<file path="src/rtl/osc_reset_gen_if.sv">
// Board-side control/status bundle of osc_reset_gen: standby and reset requests in,
// divided oscillator, strobe and combined system reset out.
interface osc_reset_gen_if;
  logic stdby;
  logic gsr_n;
  logic pur_n;
  logic osc;
  logic osc_tick;
  logic sedstdby;
  logic pur_busy;
  logic sys_rst;

  modport master (
    output stdby, gsr_n, pur_n,
    input  osc, osc_tick, sedstdby, pur_busy, sys_rst
  );

  modport slave (
    input  stdby, gsr_n, pur_n,
    output osc, osc_tick, sedstdby, pur_busy, sys_rst
  );
endinterface

</file>
<file path="src/rtl/osc_reset_gen.sv">
// Clock/reset housekeeping: osc divider, power-up reset stretcher, gsr/pur synchronizers
// and registered system reset. Define OSC_RST_GATE_EN to hold the divider while sys_rst=1.
module osc_reset_gen #(
  parameter int DIV_HALF    = 2,
  parameter int PUR_CYCLES  = 16,
  parameter int SYNC_STAGES = 2
) (
  input  logic         crystal_osc,
  input  logic         reset,
  osc_reset_gen_if.slave bus
);

  localparam int DIV_W = $clog2(DIV_HALF) + 1;
  localparam int PUR_W = (PUR_CYCLES > 0) ? $clog2(PUR_CYCLES + 1) : 1;
  localparam logic [DIV_W-1:0] DIV_LAST = DIV_W'(DIV_HALF - 1);
  localparam logic [PUR_W-1:0] PUR_LOAD = PUR_W'(PUR_CYCLES);

  logic [DIV_W-1:0]       div_cnt;
  logic                   osc_r;
  logic                   osc_tick_r;
  logic                   sedstdby_r;
  logic [SYNC_STAGES-1:0] gsr_sync;
  logic [SYNC_STAGES-1:0] pur_sync;
  logic [PUR_W-1:0]       pur_cnt;
  logic                   sys_rst_r;
  logic                   gsr_s;
  logic                   pur_s;
  logic                   pur_busy;
  logic                   div_hold;

  function automatic logic [PUR_W-1:0] sat_dec(input logic [PUR_W-1:0] v);
    return (v == '0) ? v : v - PUR_W'(1);
  endfunction

  assign gsr_s    = gsr_sync[SYNC_STAGES-1];
  assign pur_s    = pur_sync[SYNC_STAGES-1];
  assign pur_busy = (pur_cnt != '0);

`ifdef OSC_RST_GATE_EN
  assign div_hold = bus.stdby | sys_rst_r;
`else
  assign div_hold = bus.stdby;
`endif

  // Divider: osc toggles on the terminal count; the strobe marks only the 0->1 edge.
  always_ff @(posedge crystal_osc) begin
    if (reset || div_hold) begin
      div_cnt    <= '0;
      osc_r      <= 1'b0;
      osc_tick_r <= 1'b0;
    end else if (div_cnt == DIV_LAST) begin
      div_cnt    <= '0;
      osc_r      <= ~osc_r;
      osc_tick_r <= ~osc_r;
    end else begin
      div_cnt    <= div_cnt + DIV_W'(1);
      osc_tick_r <= 1'b0;
    end
  end

  // Synchronizers reset to "gsr requested, pur idle" so sys_rst holds until gsr_n is seen high.
  always_ff @(posedge crystal_osc) begin
    if (reset) begin
      gsr_sync   <= '0;
      pur_sync   <= '1;
      sedstdby_r <= 1'b0;
    end else begin
      gsr_sync   <= {gsr_sync[SYNC_STAGES-2:0], bus.gsr_n};
      pur_sync   <= {pur_sync[SYNC_STAGES-2:0], bus.pur_n};
      sedstdby_r <= bus.stdby;
    end
  end

  // Power-up stretch and combined reset register.
  always_ff @(posedge crystal_osc) begin
    if (reset) begin
      pur_cnt   <= PUR_LOAD;
      sys_rst_r <= 1'b1;
    end else begin
      pur_cnt   <= pur_s ? sat_dec(pur_cnt) : PUR_LOAD;
      sys_rst_r <= pur_busy | ~gsr_s;
    end
  end

  assign bus.osc      = osc_r;
  assign bus.osc_tick = osc_tick_r;
  assign bus.sedstdby = sedstdby_r;
  assign bus.pur_busy = pur_busy;
  assign bus.sys_rst  = sys_rst_r;

endmodule

</file>
<file path="src/flat_wrapper.sv">
// flat-port wrapper written by rule: the top's interface ports become plain ports
module osc_reset_gen_flat 
#(
  parameter int DIV_HALF    = 2,
  parameter int PUR_CYCLES  = 16,
  parameter int SYNC_STAGES = 2
)
  (crystal_osc, reset, bus_stdby, bus_gsr_n, bus_pur_n, bus_osc, bus_osc_tick, bus_sedstdby, bus_pur_busy, bus_sys_rst);
  osc_reset_gen_if bus_i ();
  input  logic crystal_osc;
  input  logic reset;
  input wire logic [$bits(bus_i.stdby)-1:0] bus_stdby;
  input wire logic [$bits(bus_i.gsr_n)-1:0] bus_gsr_n;
  input wire logic [$bits(bus_i.pur_n)-1:0] bus_pur_n;
  output wire logic [$bits(bus_i.osc)-1:0] bus_osc;
  output wire logic [$bits(bus_i.osc_tick)-1:0] bus_osc_tick;
  output wire logic [$bits(bus_i.sedstdby)-1:0] bus_sedstdby;
  output wire logic [$bits(bus_i.pur_busy)-1:0] bus_pur_busy;
  output wire logic [$bits(bus_i.sys_rst)-1:0] bus_sys_rst;
  assign bus_i.stdby = bus_stdby;
  assign bus_i.gsr_n = bus_gsr_n;
  assign bus_i.pur_n = bus_pur_n;
  assign bus_osc = bus_i.osc;
  assign bus_osc_tick = bus_i.osc_tick;
  assign bus_sedstdby = bus_i.sedstdby;
  assign bus_pur_busy = bus_i.pur_busy;
  assign bus_sys_rst = bus_i.sys_rst;
  osc_reset_gen #(.DIV_HALF(DIV_HALF), .PUR_CYCLES(PUR_CYCLES), .SYNC_STAGES(SYNC_STAGES)) u_core (.crystal_osc(crystal_osc), .reset(reset), .bus(bus_i));
endmodule
</file>
<file path="config.mk">
export PLATFORM = asap7
export DESIGN_NAME = osc_reset_gen_flat
export DESIGN_NICKNAME = d
export VERILOG_FILES = /design/src/rtl/osc_reset_gen_if.sv /design/src/rtl/osc_reset_gen.sv /design/src/flat_wrapper.sv
export SDC_FILE = /design/constraint.sdc
export NUM_CORES = 1
export LEC_CHECK = 0
export BUFFER_PORTS_ARGS = -buffer_cell BUFx2_ASAP7_75t_R
export CAP_MARGIN = 20
export CORE_AREA = 1.2 1.2 5.3 5.5
export CORNER = BC
export CTS_CLUSTER_SIZE = 10
export DETAILED_ROUTE_END_ITERATION = 10
export DIE_AREA = 0 0 6.5 6.7
export GPL_TIMING_DRIVEN = 0
export HOLD_SLACK_MARGIN = 10.0
export PLACE_DENSITY = 0.67
export SYNTH_ARGS = -nofsm -noshare
export SYNTH_HDL_FRONTEND = slang
export SYNTH_SLANG_ARGS = --single-unit
</file>
<file path="constraint.sdc">
# times in ps, capacitances in fF
create_clock -name crystal_osc -period 175 [get_ports crystal_osc]
set_clock_uncertainty 5 [all_clocks]
set_input_delay 8.75 -clock crystal_osc [delete_from_list [all_inputs] [get_ports crystal_osc]]
set_output_delay 8.75 -clock crystal_osc [all_outputs]
set_load 2 [all_outputs]
</file>
==> flow_summary.ini, run 1 <==
[yosys]
ys_async_sr_fraction_pct = 0
sequential_area_share_after_synthesis_pct = 59.5
flip_flop_and_latch_count_after_synthesis = 15
synth_area_per_cell_um2 = 0.150
synthCells = 49
synth_most_common_cell = DFFHQNx1
netlist.top_cell.by_area = DFFHQNx1
synth_top_area_share_pct = 59.5
yosysWarningCount = 1
synthDistinctLibCells = 17
synth_top_cells_by_count = DFFHQNx1, INVx1, AND2x2
dominantRegCellSynth = DFFHQNx1
synth_fp_nets = 54
ys_top_cells_by_area = DFFHQNx1, AND2x2, NOR2x1, INVx1, AND3x1
mappedNetlistArea_um2 = 7.35

[timing]
hold_violations = 0
final_max_slew_viol_count = 0
achievable-frequency_mhz = 6240
timing.final.crit_period_ps = 160
setup_viol = 0
worst_pin_slew_ps = 36.8
worst_slew_margin_rel_pct = 88.5
fin_tns_setup_ps = 0
final_min_period_over_clock_period_pct = 91.6
final_hold_slack_ps = 15.1
worst_path_setup_slack_after_routing_ps = 14.7
rsz_0062_raised_after_global_routing = false

[clock_network]
cts_inserted_buffers = 3
clock_transition_at_path_regs_ps = 19
h-tree-depth = 1
clock_tree.root_cell = BUFx2
cts_repair_resize_count = 0
clock_sink_count = 15
worst_skew_late_latency_ps = 31
cts_tree = built
cts-root-to-sink-buffers = 2

[placed_design]
placedInstanceArea_um2 = 8.81
place_congestion = 0.463
post-place-ws_ps = 26.5
place.detailed.hpwl_um = 68.1
port_buffers = 8

[final_layout]
final_layout_size_suffix_gt1_share_pct = 50.0
multi_input_comb_area_um2 = 2.60
layout.area.seq_um2 = 4.37
final_core_util_pct = 61.2
num-nets-final = 80
n_antenna_cell = 0
flow.area_growth_from_synthesis_pct = 36.7
fillers = 89
finalInstanceArea_um2 = 10.0

[drt]
drt-wirelength-per-cell_um = 0.952
drcViolationCount = 0
routed_wirelength_um = 99
post_drt_via_cell_ratio = 4.28
drtIter0Drc = 0
drtAntennaViolNets = 0
detailroute.via_count = 445
dr.pass1.iters = 1

[run_status]
outcome = completed

[flow_run]
drv_cap = 0

[floorplanning]
die_width_um = 6.50
placement_row_count = 15
start_util_pct = 44.8
core_area_um2 = 16.4
die_height_um = 6.70
num_io_pins = 10
die_area_um2 = 43.6

[min_path]
tightest_hold_check_type = primary input to flip-flop

[setup_path]
cp_slowest_cell = DFFHQNx1
worstPathArrival_ps = 147
critPathRequiredTime_ps = 161
setup.worst_path.class = flip-flop to output port
cp_max_stage_delay_ps = 51
timing.critical_path.max_delay_family = flip-flops
cp_num_buf_inv = 1
path_cells = AND4x2 > NAND2x2 > BUFx2
worst_setup_path_start_kind = flip-flop
crit_path_end_kind = output port
cp_max_fo = 5

[power_and_ir_drop]
pwr_density_cell_mw_per_mm2 = 29200
power.ir.vdd_worst_mv = 6.94
static-leakage-power_nw = 5.75

[grt]
number_of_global_route_vias_before_repair = 484
global_route_wire_length_before_repair_um = 179
largest_net_degree_at_the_start_of_global_routing = 9
grt.total_usage_pct = 3.44
grt_overflow_total = 0
placed cells by master, fill, tap and decap left out:
master and n:
AOI21x1 1, OA21x2 2, AND4x2 1, INVx1 7, AO21x1 1, AND3x1 3, AND4x1 1, OR3x1 3
DFFHQNx1 15, NAND2x2 1, NOR2x1 4, XNOR2x2 1, OR2x2 1, AND2x2 5, AOI211x1 1, NAND2x1 1
BUFx2 26
metal layers:
layer,wire (µm),vias up,global-route usage [%]
M1,-,205,-
M2,36,214,5.67
M3,48,17,6.71
M4,8,9,2.13
M5,5,0,2.57
M6,0,0,0
M7,0,-,0
logic make-up after synthesis:
family | synth area share (%)
and+or+nand+nor | 25.2
DFF | 59.5
buffers and inverters | 5.16
AOI/OAI and AO/OA | 7.94
xor gates and xnor gates | 2.18
power breakdown:
group,switching [mW],internal [mW],leakage [nW],total [mW]
Clock,0.0399,0.0305,0.174,0.0703
Sequential,0.0141,0.149,2.31,0.163
Combinational,0.0248,0.0348,3.27,0.0595
Total,0.0788,0.214,5.75,0.293
state kept, by name (all words and copies together) (netlist names):
name / cells
u_core.bus.osc_tick: 1
u_core.bus.sys_rst: 1
u_core.gsr_sync: 2
u_core.div_cnt: 2
u_core.pur_sync: 2
u_core.bus.osc: 1
u_core.pur_cnt: 5
u_core.bus.sedstdby: 1
through the flow:
step           instances  total power, mW
2_1_floorplan         49            0.213
3_3_place_gp          87            0.221
3_5_place_dp          87            0.221
4_1_cts              104            0.294
5_1_grt              104            0.302
6_report             104            0.293
tightest hold or removal path, cell delays in order:
cell and delay, ps:
BUFx2 10, BUFx2 11, BUFx2 12, NOR2x1 10, AND3x1 12
path summary, 6_finish.rpt:
kind | start | end | slack [ps] | depth (start not counted)
min reg2reg | u_core.pur_sync[0] | u_core.pur_sync[1] | 27 | 1
max | u_core.pur_cnt[0] | bus_pur_busy | 15 | 3
max reg2reg | u_core.pur_cnt[0] | u_core.pur_cnt[1] | 30 | 3
min | bus_stdby | u_core.bus.osc | 15 | 5
layout make-up:
class / instances / area share [%]
Sequential cell: 15 / 43.5
Multi-Input combinational cell: 26 / 25.8
Timing Repair Buffer: 21 / 15.2
Tap cell: 30 / 8.71
Inverter: 7 / 3.05
Clock buffer: 4 / 2.90
Buffer: 1 / 0.726
what timing repair did:
action	CTS	global route
hold buffers	13	0
hold endpoints to repair	15	0
setup buffers	0	0
No activity file was read; power rests on OpenSTA's default activity.
==> run 2, diff against run 1 <==
--- a/config.mk
+++ b/config.mk
@@ -9,6 +9,7 @@
 export CAP_MARGIN = 20
 export CORE_AREA = 1.2 1.2 5.3 5.5
 export CORNER = BC
+export CTS_BUF_LIST = BUFx4_ASAP7_75t_R BUFx8_ASAP7_75t_R BUFx16f_ASAP7_75t_R
 export CTS_CLUSTER_SIZE = 10
 export DETAILED_ROUTE_END_ITERATION = 10
 export DIE_AREA = 0 0 6.5 6.7
==> run 2 against run 1 <==
Compared with the run above:
- sequential power about the same
- clock-buffer cell count stayed put
- sequential share of layout area decreased by 0.50 points
- non-clock buffer count is the same
- power increased by 8.2%
- critical path type unchanged
- largest power group unchanged
==> flow_summary.ini, run 2 (synthesis results as in run 1) <==
[timing]
fin_tns_setup_ps = 0
final_max_slew_viol_count = 0
timing.final.crit_period_ps = 164
rsz_0062_raised_after_global_routing = false
hold_violations = 0
worst_pin_slew_ps = 36.6
setup_viol = 0
achievable-frequency_mhz = 6090
final_min_period_over_clock_period_pct = 93.8
worst_slew_margin_rel_pct = 88.6
worst_path_setup_slack_after_routing_ps = 10.8

[power_and_ir_drop]
power.ir.vdd_worst_mv = 6.99
pwr_density_cell_mw_per_mm2 = 31200
power_switching_share_pct = 24.6
power_switching_uw = 78.1
power.share.combinational_pct = 18.8
intPower_uw = 239
power_frac_clock_pct = 29.6
static-leakage-power_nw = 5.88
p_seq_share_pct = 51.7

[run_status]
outcome = completed

[floorplanning]
placement_row_count = 15
die_height_um = 6.70
die_width_um = 6.50
num_io_pins = 10
start_util_pct = 44.8
core_area_um2 = 16.4
die_area_um2 = 43.6

[clock_network]
post-cts-setup-buffer-count = 0
clock_tree.root_cell = BUFx4
h-tree-depth = 1
cts.hold.buffers_added = 13
cts_repair_resize_count = 0
clock_transition_at_path_regs_ps = 13
clock_sink_count = 15
cts-root-to-sink-buffers = 2
worst_skew_late_latency_ps = 37
cts_tree = built
cts_inserted_buffers = 3

[placed_design]
place_congestion = 0.463
port_buffers = 8
placedInstanceArea_um2 = 8.81
place.detailed.hpwl_um = 68.1
post-place-ws_ps = 26.5

[drt]
drt-wirelength-per-cell_um = 0.952
drtIter0Drc = 2
post_drt_via_cell_ratio = 4.21
dr.pass1.iters = 2
detailroute.via_count = 438
drcViolationCount = 0
routed_wirelength_um = 99
drtAntennaViolNets = 0

[final_layout]
n_antenna_cell = 0
finalInstanceArea_um2 = 10.2
flow.area_growth_from_synthesis_pct = 38.3
layout.cells.most_common = BUFx2
final_layout_size_suffix_gt1_share_pct = 50.0
mostFrequentLayoutCells = BUFx2, DFFHQNx1, INVx1, AND2x2
fillers = 82
num-nets-final = 80
largest_reg_flops = 5
regMostFlops = u_core.pur_cnt
final_core_util_pct = 62.0

[min_path]
tightest_hold_check_type = primary input to flip-flop

[setup_path]
worst_r2r_startpoint = u_core.pur_cnt[0]
depth_of_the_worst_register_to_register_path = 3
r2r-end = u_core.pur_cnt[1]
r2r_setup_slack_ps = 30
cp_max_fo = 5
crit_path_end_kind = output port
worst_setup_path_startpoint = u_core.pur_cnt[0]
setup.worst_path.class = flip-flop to output port
critical_path.endpoint = bus_pur_busy
critPathRequiredTime_ps = 161
worstPathArrival_ps = 150
worst_setup_path_start_kind = flip-flop

[grt]
grt.total_usage_pct = 3.39
largest_net_degree_at_the_start_of_global_routing = 9
grt_overflow_total = 0
number_of_global_route_vias_before_repair = 491
global_route_wire_length_before_repair_um = 178

[flow_run]
drv_cap = 0
-- run 2: worst max-delay path: stages, from the launching register on --
cell and delay, ps:
DFFHQNx1 50, AND4x2 39, NAND2x2 8, BUFx2 16
-- run 2: power groups by stage --
| stage | logic (mW) | clock network [mW] | registers (mW) |
|---|---|---|---|
| after CTS | 0.0598 | 0.0948 | 0.164 |
| after global placement | 0.0530 | 0 | 0.168 |
| after detailed placement | 0.0535 | 0 | 0.168 |
| after floorplan | 0.0467 | 0 | 0.167 |
| after global routing | 0.0627 | 0.0992 | 0.165 |
| final | 0.0595 | 0.0938 | 0.164 |
-- run 2: how the worst min path moves through the flow --
stage | end | cells after the start | start
after floorplan | u_core.bus.sedstdby | 1 | bus_stdby
after global routing | u_core.bus.osc | 5 | bus_stdby
final | u_core.bus.osc | 5 | bus_stdby
after detailed placement | u_core.gsr_sync[0] | 2 | bus_gsr_n
after CTS | u_core.bus.osc | 5 | bus_stdby
after global placement | u_core.gsr_sync[0] | 2 | bus_gsr_n
-- run 2: metrics by stage --
| stage | cells | hold WS, ps | power (mW) |
|---|---|---|---|
| floorplan | 49 | 5.90 | 0.213 |
| CTS | 104 | 10.5 | 0.318 |
| global placement | 87 | 17.5 | 0.221 |
| global route | 104 | 12.4 | 0.327 |
| finish | 104 | 11.2 | 0.317 |
| detailed placement | 87 | 17.7 | 0.221 |
-- run 2: cell type report --
type	instances	area (µm²)	share of cell area [%]
Timing Repair Buffer	21	1.53	15.1
Tap cell	30	0.875	8.61
Sequential cell	15	4.37	43.0
Clock buffer	4	0.408	4.02
Buffer	1	0.0729	0.717
Inverter	7	0.306	3.01
Multi-Input combinational cell	26	2.60	25.5
-- run 2: routing by layer --
metal	part of all wire (%)	GRT usage (%)	up-vias	wire length, µm
M6	0	0	0	0
M2	37	5.49	210	37
M1	-	-	204	-
M5	5.1	2.26	0	5
M3	48	6.86	17	48
M4	8.1	2.13	7	8
M7	0	0	-	0
